The PDK used here is IHP SG13G2 with a modified .lib file: the timing, capacitance and power values were changed, while the .lef, .gds and wire RC files are unchanged. All results below are for the modified .lib, and differ from what the original PDK gives.

File: src/rtl/fan_pkg.sv
// Shared definitions for the FAN sequencing controller: default widths,
// lane control bit positions, control constants and FSM encoding.
package fan_pkg;

  localparam int DEF_DW_DATA = 8;
  localparam int DEF_DW_ROW  = 4;
  localparam int DEF_DW_CTRL = 4;

  localparam int CTRL_PEND  = 3;
  localparam int CTRL_DONE  = 2;
  localparam int CTRL_LAST  = 1;
  localparam int CTRL_FIRST = 0;

  localparam logic [3:0] CTRL_SINGLE = 4'b0111;
  localparam logic [3:0] CTRL_IDLE   = 4'b0000;

  typedef enum logic [1:0] {
    ST_RUN   = 2'd0,
    ST_DRAIN = 2'd1,
    ST_DONE  = 2'd2
  } fan_state_t;

  // Lane control word from the lane's valid flag and its segment boundaries.
  // A singleton segment needs no reduction, so it is marked complete at issue.
  function automatic logic [3:0] lane_ctrl(input logic valid, input logic first, input logic last);
    logic [3:0] c;
    c = CTRL_IDLE;
    if (!valid) begin
      c = CTRL_IDLE;
    end else if (first && last) begin
      c = CTRL_SINGLE;
    end else begin
      c             = CTRL_IDLE;
      c[CTRL_PEND]  = 1'b1;
      c[CTRL_LAST]  = last;
      c[CTRL_FIRST] = first;
    end
    return c;
  endfunction

endpackage

File: src/rtl/fan_seg_mark.sv
// Combinational segment marker: for one beat, finds runs of adjacent valid
// lanes sharing a row index and builds the {ctrl, row, data} lane words.
// Invalid lanes produce an all-zero word.
module fan_seg_mark
  import fan_pkg::*;
#(
  parameter int DW_DATA = DEF_DW_DATA,
  parameter int DW_ROW  = DEF_DW_ROW,
  parameter int DW_CTRL = DEF_DW_CTRL,
  parameter int DW_LINE = DW_DATA + DW_ROW + DW_CTRL,
  parameter int NUM_IN  = 8
) (
  input  logic [NUM_IN-1:0]         lane_valid,
  input  logic [NUM_IN*DW_ROW-1:0]  row,
  input  logic [NUM_IN*DW_DATA-1:0] data,
  output logic [NUM_IN*DW_LINE-1:0] lane_word
);

  for (genvar i = 0; i < NUM_IN; i++) begin : g_lane
    logic               brk_prev_s;
    logic               brk_next_s;
    logic               first_s;
    logic               last_s;
    logic [DW_CTRL-1:0] ctrl_s;
    logic [DW_ROW-1:0]  row_s;

    assign row_s = row[i*DW_ROW +: DW_ROW];

    // A segment starts at lane 0 or after an invalid lane / row change.
    if (i == 0) begin : g_head
      assign brk_prev_s = 1'b1;
    end else begin : g_prev
      assign brk_prev_s = !lane_valid[i-1] || (row[(i-1)*DW_ROW +: DW_ROW] != row_s);
    end

    // A segment ends at the top lane or before an invalid lane / row change.
    if (i == NUM_IN - 1) begin : g_tail
      assign brk_next_s = 1'b1;
    end else begin : g_next
      assign brk_next_s = !lane_valid[i+1] || (row[(i+1)*DW_ROW +: DW_ROW] != row_s);
    end

    assign first_s = lane_valid[i] & brk_prev_s;
    assign last_s  = lane_valid[i] & brk_next_s;
    assign ctrl_s  = lane_ctrl(lane_valid[i], first_s, last_s);

    assign lane_word[i*DW_LINE +: DW_LINE] = lane_valid[i]
                                           ? {ctrl_s, row_s, data[i*DW_DATA +: DW_DATA]}
                                           : {DW_LINE{1'b0}};
  end

endmodule

File: src/rtl/fan_ctrl_sched.sv
// FAN sequencing controller: marks segments, issues beats into a fixed-latency
// FAN pipeline, tags the real beats in a delay line and captures tagged FAN
// results into an output FIFO. Admission is credit based so the FAN never has
// to stall; a flush handshake drains the pipeline and FIFO.
module fan_ctrl_sched
  import fan_pkg::*;
#(
  parameter int DW_DATA    = DEF_DW_DATA,
  parameter int DW_ROW     = DEF_DW_ROW,
  parameter int DW_CTRL    = DEF_DW_CTRL,
  parameter int DW_LINE    = DW_DATA + DW_ROW + DW_CTRL,
  parameter int NUM_IN     = 8,
  parameter int LATENCY    = 3,
  parameter int FIFO_DEPTH = 4
) (
  input  logic                      clk,
  input  logic                      rst,
  input  logic                      in_valid,
  output logic                      in_ready,
  input  logic [NUM_IN-1:0]         in_lane_valid,
  input  logic [NUM_IN*DW_ROW-1:0]  in_row,
  input  logic [NUM_IN*DW_DATA-1:0] in_data,
  output logic [NUM_IN*DW_LINE-1:0] fan_in,
  input  logic [NUM_IN*DW_LINE-1:0] fan_out,
  output logic                      out_valid,
  input  logic                      out_ready,
  output logic [NUM_IN*DW_LINE-1:0] out_line,
  output logic [NUM_IN-1:0]         out_mask,
  input  logic                      flush,
  output logic                      flush_done,
  output logic                      busy
);

  localparam int W_BEAT = NUM_IN * DW_LINE;
  localparam int CNT_W  = $clog2(FIFO_DEPTH + 1);
  localparam int PTR_W  = (FIFO_DEPTH > 1) ? $clog2(FIFO_DEPTH) : 1;
  // Wide enough to hold inflight + fifo_count without wrapping.
  localparam int SUM_W  = $clog2(LATENCY + FIFO_DEPTH + 2);

  fan_state_t          state_r;
  logic                flush_done_r;
  logic [W_BEAT-1:0]   fan_in_r;
  logic [LATENCY:0]    tag_r;
  logic [W_BEAT-1:0]   mem_r [FIFO_DEPTH];
  logic [PTR_W-1:0]    wr_ptr_r;
  logic [PTR_W-1:0]    rd_ptr_r;
  logic [CNT_W-1:0]    count_r;
  logic                out_valid_r;
  logic [W_BEAT-1:0]   out_line_r;
  logic [NUM_IN-1:0]   out_mask_r;

  logic [W_BEAT-1:0]   seg_word_s;
  logic [SUM_W-1:0]    inflight_s;
  logic                credit_ok_s;
  logic                accept_s;
  logic                push_s;
  logic                pop_s;
  logic [CNT_W-1:0]    count_nx_s;
  logic [CNT_W-1:0]    remain_s;
  logic [PTR_W-1:0]    rd_ptr_nx_s;
  logic [W_BEAT-1:0]   head_nx_s;
  logic [NUM_IN-1:0]   mask_nx_s;

  // Circular pointer advance for a FIFO depth that need not be a power of two.
  function automatic logic [PTR_W-1:0] ptr_inc(input logic [PTR_W-1:0] p);
    if (p == PTR_W'(FIFO_DEPTH - 1)) begin
      return '0;
    end else begin
      return p + 1'b1;
    end
  endfunction

  fan_seg_mark #(
    .DW_DATA (DW_DATA),
    .DW_ROW  (DW_ROW),
    .DW_CTRL (DW_CTRL),
    .DW_LINE (DW_LINE),
    .NUM_IN  (NUM_IN)
  ) u_seg_mark (
    .lane_valid (in_lane_valid),
    .row        (in_row),
    .data       (in_data),
    .lane_word  (seg_word_s)
  );

  // Count beats still travelling through the FAN (set tags in the delay line).
  always_comb begin
    inflight_s = '0;
    for (int k = 0; k <= LATENCY; k++) begin
      inflight_s = inflight_s + SUM_W'(tag_r[k]);
    end
  end

  // Every beat admitted must already own a FIFO slot when it leaves the FAN.
  assign credit_ok_s = (inflight_s + SUM_W'(count_r)) < SUM_W'(FIFO_DEPTH);
  assign in_ready    = (state_r == ST_RUN) && credit_ok_s;
  assign accept_s    = in_valid && in_ready;
  assign pop_s       = out_valid_r && out_ready;
  assign push_s      = tag_r[LATENCY] && ((count_r != CNT_W'(FIFO_DEPTH)) || pop_s);

  // FIFO next-state: occupancy, read pointer and the head word seen after the edge.
  always_comb begin
    count_nx_s  = count_r;
    rd_ptr_nx_s = rd_ptr_r;
    remain_s    = count_r;
    head_nx_s   = '0;
    mask_nx_s   = '0;
    if (push_s && !pop_s) begin
      count_nx_s = count_r + 1'b1;
    end else if (!push_s && pop_s) begin
      count_nx_s = count_r - 1'b1;
    end else begin
      count_nx_s = count_r;
    end
    if (pop_s) begin
      rd_ptr_nx_s = ptr_inc(rd_ptr_r);
      remain_s    = count_r - 1'b1;
    end else begin
      rd_ptr_nx_s = rd_ptr_r;
      remain_s    = count_r;
    end
    // When nothing older remains, the incoming word becomes the head directly.
    if (remain_s != '0) begin
      head_nx_s = mem_r[rd_ptr_nx_s];
    end else if (push_s) begin
      head_nx_s = fan_out;
    end else begin
      head_nx_s = '0;
    end
    for (int k = 0; k < NUM_IN; k++) begin
      mask_nx_s[k] = head_nx_s[k*DW_LINE + DW_DATA + DW_ROW + CTRL_DONE];
    end
  end

  // Issue register: accepted beat goes to the FAN, otherwise feed zeros.
  always_ff @(posedge clk or posedge rst) begin
    if (rst) begin
      fan_in_r <= '0;
    end else if (accept_s) begin
      fan_in_r <= seg_word_s;
    end else begin
      fan_in_r <= '0;
    end
  end

  // Delay line tagging which FAN output cycles carry a real beat.
  always_ff @(posedge clk or posedge rst) begin
    if (rst) begin
      tag_r <= '0;
    end else begin
      tag_r <= {tag_r[LATENCY-1:0], accept_s};
    end
  end

  // Output FIFO storage, pointers and registered head outputs.
  always_ff @(posedge clk or posedge rst) begin
    if (rst) begin
      for (int k = 0; k < FIFO_DEPTH; k++) begin
        mem_r[k] <= '0;
      end
      wr_ptr_r    <= '0;
      rd_ptr_r    <= '0;
      count_r     <= '0;
      out_valid_r <= 1'b0;
      out_line_r  <= '0;
      out_mask_r  <= '0;
    end else begin
      if (push_s) begin
        mem_r[wr_ptr_r] <= fan_out;
        wr_ptr_r        <= ptr_inc(wr_ptr_r);
      end
      rd_ptr_r    <= rd_ptr_nx_s;
      count_r     <= count_nx_s;
      out_valid_r <= (count_nx_s != '0);
      out_line_r  <= head_nx_s;
      out_mask_r  <= mask_nx_s;
    end
  end

  // Flush FSM: RUN -> DRAIN on request, DRAIN -> DONE when empty, DONE pulses once.
  always_ff @(posedge clk or posedge rst) begin
    if (rst) begin
      state_r      <= ST_RUN;
      flush_done_r <= 1'b0;
    end else begin
      case (state_r)
        ST_RUN: begin
          flush_done_r <= 1'b0;
          if (flush) begin
            state_r <= ST_DRAIN;
          end else begin
            state_r <= ST_RUN;
          end
        end
        ST_DRAIN: begin
          if ((inflight_s == '0) && (count_r == '0)) begin
            state_r      <= ST_DONE;
            flush_done_r <= 1'b1;
          end else begin
            state_r      <= ST_DRAIN;
            flush_done_r <= 1'b0;
          end
        end
        ST_DONE: begin
          state_r      <= ST_RUN;
          flush_done_r <= 1'b0;
        end
        default: begin
          state_r      <= ST_RUN;
          flush_done_r <= 1'b0;
        end
      endcase
    end
  end

  assign fan_in     = fan_in_r;
  assign out_valid  = out_valid_r;
  assign out_line   = out_line_r;
  assign out_mask   = out_mask_r;
  assign flush_done = flush_done_r;
  assign busy       = (inflight_s != '0) || (count_r != '0);

endmodule

File: config.mk
export PLATFORM = ihp-sg13g2
export DESIGN_NAME = fan_ctrl_sched
export DESIGN_NICKNAME = d
export VERILOG_FILES = /design/src/rtl/fan_pkg.sv /design/src/rtl/fan_seg_mark.sv /design/src/rtl/fan_ctrl_sched.sv
export SDC_FILE = /design/constraint.sdc
export NUM_CORES = 1
export LEC_CHECK = 0
export ABC_AREA = 1
export BUFFER_PORTS_ARGS = -buffer_cell sg13g2_buf_4
export CORE_ASPECT_RATIO = 1.1
export CORE_MARGIN = 20
export CORE_UTILIZATION = 62
export DETAILED_ROUTE_END_ITERATION = 10
export GPL_ROUTABILITY_DRIVEN = 0
export LIB_FILES = /design/modified/sg13g2_stdcell_typ_1p20V_25C.lib
export PLACE_DENSITY = 0.95
export SLEW_MARGIN = 10
export SYNTH_ARGS = -nofsm -noshare
export SYNTH_HDL_FRONTEND = slang
export SYNTH_HIERARCHICAL = 1
export SYNTH_SLANG_ARGS = --single-unit
File: constraint.sdc
create_clock -name clk -period 28.1 [get_ports clk]
set_input_delay 2.81 -clock clk [delete_from_list [all_inputs] [get_ports clk]]
set_output_delay 2.81 -clock clk [all_outputs]
set_load 0.02 [all_outputs]
File: ihp-sg13g2_excerpts/config.mk
# From ihp-sg13g2/config.mk (excerpt)
# A value set with ?= is a default, which the design's own settings replace.
export DONT_USE_CELLS += \
sg13g2_lgcp_1 \
sg13g2_sighold \
sg13g2_slgcp_1 \
sg13g2_dfrbp_2
export MIN_ROUTING_LAYER    ?= Metal2
export MAX_ROUTING_LAYER    ?= Metal5
File: ihp-sg13g2_excerpts/tech.lef
# From ihp-sg13g2/lef/sg13g2_tech.lef (excerpt)
LAYER Metal2
  TYPE ROUTING ;
  DIRECTION VERTICAL ;
  PITCH 0.48 ;
  WIDTH 0.20 ;
END Metal2
LAYER Metal3
  TYPE ROUTING ;
  DIRECTION HORIZONTAL ;
  PITCH 0.42 ;
  WIDTH 0.20 ;
END Metal3
LAYER Metal4
  TYPE ROUTING ;
  DIRECTION VERTICAL ;
  PITCH 0.48 ;
  WIDTH 0.20 ;
END Metal4
LAYER Metal5
  TYPE ROUTING ;
  DIRECTION HORIZONTAL ;
  PITCH 0.42 ;
  WIDTH 0.20 ;
END Metal5
# From ihp-sg13g2/lef/sg13g2_stdcell.lef (excerpt)
SITE CoreSite
  CLASS CORE ;
  SIZE 0.48 BY 3.78 ;
END CoreSite
File: ihp-sg13g2_excerpts/setRC.tcl
# From ihp-sg13g2/setRC.tcl (excerpt)
# kohm/um and pF/um, for estimates until the routed wires are extracted.
set_layer_rc -layer Metal2 -resistance 2.53519E-03 -capacitance 1.69121E-04
set_layer_rc -layer Metal3 -resistance 1.54329E-03 -capacitance 1.82832E-04
set_layer_rc -layer Metal4 -resistance 6.31424E-04 -capacitance 1.66454E-04
set_layer_rc -layer Metal5 -resistance 6.84051E-04 -capacitance 8.57431E-05
set_wire_rc -signal -resistance 2.07259E-03 -capacitance 1.73072E-04
set_wire_rc -clock -resistance 2.48603E-03 -capacitance 1.44812E-04
File: ihp-sg13g2_excerpts/modified/cells.lib
/* modified .lib: these are not the original PDK's values */
/* Excerpt of the modified library that the flow read. It holds, for a selection of cell families,
   the type with the most instances after synthesis. It also covers part of the worst setup path
   after synthesis. Delay tables are given for some arcs of that path, cut to the rows and columns
   near its slews and loads. Of an arc's conditions, only those that set its delay on the path are
   kept. The other tables are samples, cut to their first index points. Everything else is left out.
   */
/* /design/modified/sg13g2_stdcell_typ_1p20V_25C.lib (modified) */
library (sg13g2_stdcell_typ_1p20V_25C) {
  delay_model : table_lookup;
  capacitive_load_unit (1,pf);
  leakage_power_unit : "1pW";
  time_unit : "1ns";
  voltage_unit : "1V";
  nom_voltage : 1.2;
  power_lut_template (POWER_7x7ds1) {
    variable_1 : input_transition_time;
    variable_2 : total_output_net_capacitance;
  }
  lu_table_template (TIMING_DELAY_7x7ds1) {
    variable_1 : input_net_transition;
    variable_2 : total_output_net_capacitance;
  }
  power_lut_template (passive_POWER_7x1ds1) {
    variable_1 : input_transition_time;
  }
  cell (sg13g2_a21oi_1) {
    area : 9.072;
    cell_leakage_power : 54.949;
    pin (Y) {
      direction : "output";
      function : "!((A1*A2)+B1)";
      timing () {
        related_pin : "A1";
        timing_sense : negative_unate;
        timing_type : combinational;
        cell_rise (TIMING_DELAY_7x7ds1) {
          index_1 ("0.0186, 0.0966");
          index_2 ("0.001, 0.0234");
          values ( \
            "0.0483175, 0.184064", \
            "0.0748272, 0.217497" \
          );
        }
      }
    }
    pin (A1) {
      direction : "input";
      capacitance : 0.00367698;
    }
    pin (A2) {
      direction : "input";
      capacitance : 0.00372038;
    }
    pin (B1) {
      direction : "input";
      capacitance : 0.00351151;
    }
  }
  cell (sg13g2_and2_1) {
    area : 9.072;
    cell_leakage_power : 105.96;
    pin (X) {
      direction : "output";
      function : "(A*B)";
      timing () {
        related_pin : "A";
        timing_sense : positive_unate;
        timing_type : combinational;
        cell_rise (TIMING_DELAY_7x7ds1) {
          index_1 ("0.0186, 0.0966, 0.174");
          index_2 ("0.001, 0.0234");
          values ( \
            "0.0656345, 0.133731", \
            "0.0975023, 0.166563", \
            "0.118415, 0.188293" \
          );
        }
      }
    }
    pin (A) {
      direction : "input";
      capacitance : 0.00289852;
    }
    pin (B) {
      direction : "input";
      capacitance : 0.00289118;
    }
  }
  cell (sg13g2_buf_4) {
    area : 14.5152;
    cell_leakage_power : 212.533;
    pin (X) {
      direction : "output";
      function : "A";
      timing () {
        related_pin : "A";
        timing_sense : positive_unate;
        timing_type : combinational;
        cell_fall (TIMING_DELAY_7x7ds1) {
          index_1 ("0.0186, 0.0966, 0.174");
          index_2 ("0.001, 0.0936, 0.156");
          values ( \
            "0.0586979, 0.119047, 0.152335", \
            "0.0938544, 0.155152, 0.188587", \
            "0.117053, 0.180312, 0.213717" \
          );
        }
      }
    }
    pin (A) {
      direction : "input";
      capacitance : 0.00322087;
    }
  }
  cell (sg13g2_buf_8) {
    area : 23.5872;
    pin (X) {
      direction : "output";
      function : "A";
      timing () {
        related_pin : "A";
        timing_sense : positive_unate;
        timing_type : combinational;
        cell_fall (TIMING_DELAY_7x7ds1) {
          index_1 ("0.0186, 0.0966");
          index_2 ("0.001, 0.1872");
          values ( \
            "0.0592584, 0.120869", \
            "0.0941861, 0.156934" \
          );
        }
      }
    }
    pin (A) {
      direction : "input";
      capacitance : 0.00745223;
    }
  }
  cell (sg13g2_dfrbpq_1) {
    area : 48.9888;
    cell_leakage_power : 204.206;
    pin (Q) {
      direction : "output";
      function : "IQ";
      timing () {
        related_pin : "CLK";
        timing_sense : non_unate;
        timing_type : rising_edge;
        cell_rise (TIMING_DELAY_7x7ds1) {
          index_1 ("0.0186, 0.0966");
          index_2 ("0.001, 0.0234");
          values ( \
            "0.168817, 0.23928", \
            "0.209394, 0.280478" \
          );
        }
      }
    }
    pin (CLK) {
      direction : "input";
      capacitance : 0.00326822;
      internal_power () {
        rise_power (passive_POWER_7x1ds1) {
          index_1 ("0.0186, 0.0966, 0.174");
          values ( \
            "0.0100526, 0.00970106, 0.00972508" \
          );
        }
      }
    }
    pin (D) {
      direction : "input";
      capacitance : 0.00167515;
    }
    pin (RESET_B) {
      direction : "input";
      capacitance : 0.00600226;
    }
    ff (IQ,IQN) {
      clear : "RESET_B'";
      clocked_on : "CLK";
      next_state : "D";
    }
  }
  cell (sg13g2_inv_1) {
    area : 5.4432;
    cell_leakage_power : 25.8313;
    pin (Y) {
      direction : "output";
      function : "!(A)";
      timing () {
        related_pin : "A";
        timing_sense : negative_unate;
        timing_type : combinational;
        cell_rise (TIMING_DELAY_7x7ds1) {
          index_1 ("0.0186, 0.0966");
          index_2 ("0.001, 0.0234");
          values ( \
            "0.0193308, 0.0798031", \
            "0.0374434, 0.119736" \
          );
        }
      }
    }
    pin (A) {
      direction : "input";
      capacitance : 0.00260938;
    }
  }
  cell (sg13g2_nand2_1) {
    area : 7.2576;
    cell_leakage_power : 49.5598;
    pin (Y) {
      direction : "output";
      function : "!(A*B)";
      internal_power () {
        related_pin : "B";
        rise_power (POWER_7x7ds1) {
          index_1 ("0.0186, 0.0966, 0.174");
          index_2 ("0.001, 0.0234");
          values ( \
            "0.00212915, 0.00229019", \
            "0.00196264, 0.0021416", \
            "0.00208962, 0.00207429" \
          );
        }
      }
    }
    pin (A) {
      direction : "input";
      capacitance : 0.00294365;
    }
    pin (B) {
      direction : "input";
      capacitance : 0.00303768;
    }
  }
  cell (sg13g2_nand2_2) {
    area : 10.8864;
    pin (Y) {
      direction : "output";
      function : "!(A*B)";
      timing () {
        related_pin : "B";
        timing_sense : negative_unate;
        timing_type : combinational;
        cell_fall (TIMING_DELAY_7x7ds1) {
          index_1 ("0.0186, 0.0966");
          index_2 ("0.001, 0.0468");
          values ( \
            "0.0372292, 0.147835", \
            "0.0636646, 0.18887" \
          );
        }
      }
    }
    pin (A) {
      direction : "input";
      capacitance : 0.00570345;
    }
    pin (B) {
      direction : "input";
      capacitance : 0.00582739;
    }
  }
  cell (sg13g2_nor3_2) {
    area : 16.3296;
    cell_leakage_power : 100.283;
    pin (Y) {
      direction : "output";
      function : "!(A+B+C)";
      timing () {
        related_pin : "A";
        timing_sense : negative_unate;
        timing_type : combinational;
        cell_rise (TIMING_DELAY_7x7ds1) {
          index_1 ("0.0186, 0.0966");
          index_2 ("0.001, 0.0468, 0.078");
          values ( \
            "0.0816899, 0.32118, 0.48184", \
            "0.111022, 0.353189, 0.51443" \
          );
        }
      }
    }
    pin (A) {
      direction : "input";
      capacitance : 0.00483814;
    }
    pin (B) {
      direction : "input";
      capacitance : 0.00483151;
    }
    pin (C) {
      direction : "input";
      capacitance : 0.00468035;
    }
  }
  cell (sg13g2_o21ai_1) {
    area : 9.072;
    cell_leakage_power : 63.32;
    pin (Y) {
      direction : "output";
      function : "!((A1+A2)*B1)";
      timing () {
        related_pin : "A2";
        timing_sense : negative_unate;
        timing_type : combinational;
        cell_rise (TIMING_DELAY_7x7ds1) {
          index_1 ("0.0186, 0.0966");
          index_2 ("0.001, 0.0234");
          values ( \
            "0.0853863, 0.315891", \
            "0.12833, 0.367908" \
          );
        }
      }
      internal_power () {
        related_pin : "B1";
        rise_power (POWER_7x7ds1) {
          index_1 ("0.0186, 0.0966");
          index_2 ("0.001, 0.0234");
          values ( \
            "0.00203685, 0.00265452", \
            "0.00185239, 0.00237064" \
          );
        }
      }
    }
    pin (A1) {
      direction : "input";
      capacitance : 0.00316926;
    }
    pin (A2) {
      direction : "input";
      capacitance : 0.00314016;
    }
    pin (B1) {
      direction : "input";
      capacitance : 0.00301705;
    }
  }
  cell (sg13g2_or2_1) {
    area : 9.072;
    cell_leakage_power : 42.5112;
    pin (X) {
      direction : "output";
      function : "(A+B)";
      timing () {
        related_pin : "A";
        timing_sense : positive_unate;
        timing_type : combinational;
        cell_rise (TIMING_DELAY_7x7ds1) {
          index_1 ("0.0186, 0.0966, 0.174");
          index_2 ("0.001, 0.0234, 0.039");
          values ( \
            "0.0496027, 0.10766, 0.145881", \
            "0.0823068, 0.140825, 0.179092", \
            "0.103397, 0.16268, 0.200912" \
          );
        }
      }
    }
    pin (A) {
      direction : "input";
      capacitance : 0.00288844;
    }
    pin (B) {
      direction : "input";
      capacitance : 0.00268763;
    }
  }
  cell (sg13g2_xnor2_1) {
    area : 14.5152;
    cell_leakage_power : 105.174;
    pin (Y) {
      direction : "output";
      function : "!(A^B)";
      timing () {
        related_pin : "B";
        timing_sense : positive_unate;
        timing_type : combinational;
        when : "A";
        cell_fall (TIMING_DELAY_7x7ds1) {
          index_1 ("0.0186, 0.0966");
          index_2 ("0.001, 0.0234, 0.039");
          values ( \
            "0.105032, 0.238257, 0.331146", \
            "0.151779, 0.288527, 0.381736" \
          );
        }
      }
    }
    pin (A) {
      direction : "input";
      capacitance : 0.00674615;
    }
    pin (B) {
      direction : "input";
      capacitance : 0.00610597;
    }
  }
}
Results with the modified .lib:
# The excerpt's cells in the synthesized netlist
# synth_cell_usage
cell	n	total_area_um2
nand2_1	1194	8665.6
dfrbpq_1	782	38309.2
o21ai_1	641	5815.2
inv_1	402	2188.2
buf_4	86	1248.3
buf_8	77	1816.2
nor3_2	70	1143.1
nand2_2	22	239.5
a21oi_1	9	81.6
xnor2_1	6	87.1
and2_1	3	27.2
or2_1	1	9.1
types not in the excerpt (16)	683	6032.9
total	3976	65663.1

# Worst setup path after synthesis, arc by arc
# OpenSTA, ideal clock, no wires.
# synth_launch
kind	input port to flip-flop
port_arrival_ns	2.8100
# synth_arcs
cell	pins	edges	in_slew_ns	load_pF	arc_delay_ns	out_arrival_ns
nand2_2	B->Y	rise->fall	0.0000	0.0031	0.0358	2.8458
buf_4	A->X	fall->fall	0.0450	0.0300	0.0896	2.9354
xnor2_1	B->Y	fall->fall	0.0359	0.0083	0.1592	3.0945
nand3b_1	A_N->Y	fall->fall	0.1053	0.0031	0.1362	3.2308
buf_4	A->X	fall->fall	0.0628	0.0143	0.0873	3.3181
nand2b_1	A_N->Y	fall->fall	0.0258	0.0031	0.0828	3.4009
buf_4	A->X	fall->fall	0.0390	0.0239	0.0829	3.4838
buf_8	A->X	fall->fall	0.0316	0.0513	0.0818	3.5656
buf_8	A->X	fall->fall	0.0328	0.0296	0.0751	3.6407
o21ai_1	A2->Y	fall->rise	0.0255	0.0017	0.0960	3.7367
# synth_capture
t_arrival_ns	3.7367
t_required_ns	27.9534
path_slack_ns	24.2167

Results with the modified .lib:
==> reports/qor.log <==
INFO  status         status=complete, but fails checks
INFO  status         failed_checks=max-fanout violations
INFO  drt            drt_iter0_drc=3,113
INFO  logic_synthesis synthesis.area=0.0657mm2
INFO  finish         final_design_area_no_fill=0.0785mm2
INFO  finish         sequential_cell_area=0.0383mm2
INFO  drt            antenna_left=0
INFO  pwr            static-leakage-power=1210nW
INFO  worst_hold_path min_path_cells=0
INFO  logic_synthesis synth_cell_type_count=28
INFO  sta            worst_slew_pin_slew=395ps
INFO  sta            slew_violations=0
INFO  clocking       cts_hold_fix_bufs=0
INFO  sta            final.min_clock_period=4990ps
INFO  setup_path     timing.reg2reg.setup_slack=25,460ps
INFO  place          place_hpwl=111,000um
INFO  setup_path     ff2ff_path_depth=16
INFO  worst_hold_path min-delay-path-class=register to register
INFO  logic_synthesis post-synth-top-area-fraction=58.3%
INFO  setup_path     cp_data_required_time=28,210ps
INFO  setup_path     critical_path_class=primary input to async pin
INFO  finish         drive_gt1_share=15.7%
INFO  place          dpl_cell_area=0.0726mm2
INFO  logic_synthesis synthesis.nets=4,213
INFO  finish         area_of_combinational_cells_with_multiple_inputs=0.0208mm2
INFO  sta            timing.max_slew.rel_slack=84.2%
INFO  drt            first_pass_iters=5
INFO  sta            post-route-period-util=17.8%
INFO  global_routing maximum_number_of_pins_on_one_net_before_global_route_repair=17
INFO  drt            route.final.wire_length=161,000um
INFO  floorplan      core_region_area=0.104mm2
INFO  setup_path     arrival_time_of_data_at_the_critical_path_endpoint=5100ps
INFO  pwr            power.share.combinational=27.7%
INFO  floorplan      floorplan.io_pins=505
INFO  flow_run       maxCapViolCount=0
INFO  finish         area.growth.synth_to_final=19.5%
INFO  drt            avgViaCountPerCell=6.83
INFO  logic_synthesis post_synth_main_area_contributors=dfrbpq_1, nand2_1, o21ai_1, nand3_1, inv_1
INFO  floorplan      die_height=381um
INFO  sta            fanout_violations=1
INFO  clocking       cts_inserted_buffers=115
INFO  floorplan      rows=89
INFO  sta            fin_tns_setup=0ps
INFO  clocking       cts_resized=0
INFO  global_routing number_of_antenna_violations_at_the_first_check_in_global_routing=0
INFO  clocking       insertion_delay=320ps
INFO  place          placement.io_buffers=504
INFO  logic_synthesis yosysWarningCount=4
INFO  clocking       cts.htree.levels=4
INFO  floorplan      chipWidth=350um
INFO  floorplan      floorplan.initialDensity=62.9%
INFO  pwr            p_int=2.82mW
INFO  setup_path     crit_fanout=8
INFO  sta            rsz0062_at_grt=false
INFO  logic_synthesis syn-instance-count=3,976
INFO  global_routing gr-total-overflow=0
INFO  pwr            sw_frac_of_total=30.2%
INFO  logic_synthesis count_of_state_elements_after_synthesis=782
INFO  floorplan      tapcell.inserted=0
INFO  sta            fin_skew=17.2ps
INFO  finish         num-fill-cells=3,610
INFO  clocking       postCtsSetupRepairBufs=0
INFO  clocking       clock-root-buffer=buf_16
INFO  global_routing grtUsageTotal=15.4%
INFO  clocking       cts_max_path_buffers=3
INFO  finish         final_net_count=5,058
INFO  logic_synthesis synth_area_per_cell=16.5um2
INFO  drt            detailroute.via_count=33,000
INFO  sta            finalSetupViolCount=0
INFO  floorplan      fp.dieArea=0.134mm2
INFO  clocking       clk_pin_slew_worst_paths=20ps
INFO  pwr            pwr_density_cell=51.6mW/mm2
INFO  clocking       tritoncts_clock_tree=done
INFO  sta            max_clock_freq=200MHz
INFO  finish         antenna_cells_inserted=0
INFO  pwr            ir_drop=1.31mV
INFO  drt            detail_route.wl_per_cell=33.4um
INFO  setup_path     crit_path_end_kind=async pin
INFO  global_routing first_global_vias=31,400
INFO  global_routing grt_pass1_wl=241,000um
INFO  logic_synthesis synth_sequential_area_ratio=58.3%
INFO  logic_synthesis netlist.top_cell.by_area=dfrbpq_1
INFO  pwr            power_switching=1.22mW
INFO  clocking       clock-sinks=782
INFO  pwr            sequentialPowerShare=50.7%
INFO  drt            count_of_unresolved_drc_violations_after_routing=0
INFO  setup_path     timing.critical_path.from_type=primary input
INFO  pwr            power.share.clock=21.6%
INFO  sta            hold_viol=0
## power groups by stage
stage | registers, mW | logic [mW] | clock network (mW)
after detailed placement | 2.04 | 1.04 | 0
after global routing | 2.08 | 1.22 | 0.911
after global placement | 2.03 | 0.982 | 0
after floorplan | 2.14 | 0.676 | 0
after CTS | 2.05 | 1.10 | 0.871
final | 2.05 | 1.12 | 0.873
## flip-flops by register name (all words and copies together), names as in the netlist
register	flops
tag_r	4
count_r	3
flush_done	1
fan_in	128
wr_ptr_r	2
mem_r	512
out_valid	1
rd_ptr_r	2
out_mask	7
state_r	1
out_line	121
## per-stage QoR
stage / cells / setup WS, ps / util (%) / power (mW) / hold slack (ps)
final: 4834 / 23110 / 75.2 / 4.05 / 237
after global routing: 4834 / 23030 / 75.2 / 4.21 / 244
after CTS: 4834 / 23190 / 75.2 / 4.02 / 237
after detailed placement: 4704 / 22890 / 69.6 / 3.08 / 230
after global placement: 4704 / 22980 / 69.6 / 3.01 / 228
after floorplan: 3976 / 10350 / - / 2.82 / 220
## synthesized netlist by cell type
master	n
nor2b_2	1
nor2_1	36
nand2_2	22
nand2_1	1194
inv_1	402
xnor2_1	6
o21ai_1	641
nor2_2	15
buf_2	65
nand3b_1	2
nand2b_1	5
dfrbpq_1	782
inv_8	1
buf_1	72
and2_1	3
buf_4	86
nor3_1	58
inv_2	14
a21o_1	1
inv_4	2
nand4_1	1
nor2b_1	1
nor3_2	70
nor4_1	1
nand3_1	408
a21oi_1	9
buf_8	77
or2_1	1
## worst paths after layout
path                             from    endpoint
min in group asynchronous         rst  fan_in[52]
max in group clk            out_ready  mem_r[358]
min reg2reg                  tag_r[2]    tag_r[3]
max reg2reg                count_r[0]  mem_r[358]
max                               rst   mem_r[10]
min                          tag_r[2]    tag_r[3]
## metal layers
metal | up-vias | global-route usage, % | routed length [um]
Metal1 | 15100 | - | -
Metal2 | 15500 | 38.3 | 75100
Metal3 | 2426 | 23.6 | 69900
Metal4 | 68 | 1.42 | 15500
Metal5 | - | 0.0818 | 761
## final cells by class
| type | instances | area share (%) |
|---|---|---|
| Clock buffer | 130 | 7.49 |
| Inverter | 419 | 2.97 |
| Multi-Input combinational cell | 2475 | 26.6 |
| Sequential cell | 782 | 48.8 |
| Timing Repair Buffer | 1028 | 14.2 |
## worst max-delay path, stage by stage
cell   delay, ps
buf_4         50
inv_1        130
buf_1        200
buf_1        230
buf_1        210
buf_1        230
buf_1        240
buf_1        260
buf_1        220
buf_1        240
buf_1        280
## logic make-up (layout without fill, tap and decap cells)
kind of cell / Yosys count / count (layout) / synth area share, %
simple gates: 1818 / 1818 / 22.6
flops: 782 / 782 / 58.3
buf+inv: 719 / 1577 / 9.91
compound gates: 651 / 651 / 9.00
xor+xnor: 6 / 6 / 0.133
## cell usage in the layout (no fill, tap or decap), types with 3 or more instances in the layout
master / netlist / routed
a21oi_1: 9 / 9
and2_1: 3 / 3
buf_1: 72 / 524
buf_16: 0 / 129
buf_4: 86 / 504
dfrbpq_1: 782 / 782
inv_1: 402 / 402
inv_2: 14 / 14
nand2_1: 1194 / 1194
nand2_2: 22 / 22
nand2b_1: 5 / 5
nand3_1: 408 / 408
nor2_1: 36 / 36
nor2_2: 15 / 15
nor3_1: 58 / 58
nor3_2: 70 / 70
o21ai_1: 641 / 641
xnor2_1: 6 / 6
Note: power is estimated with default switching activity, not from simulation.
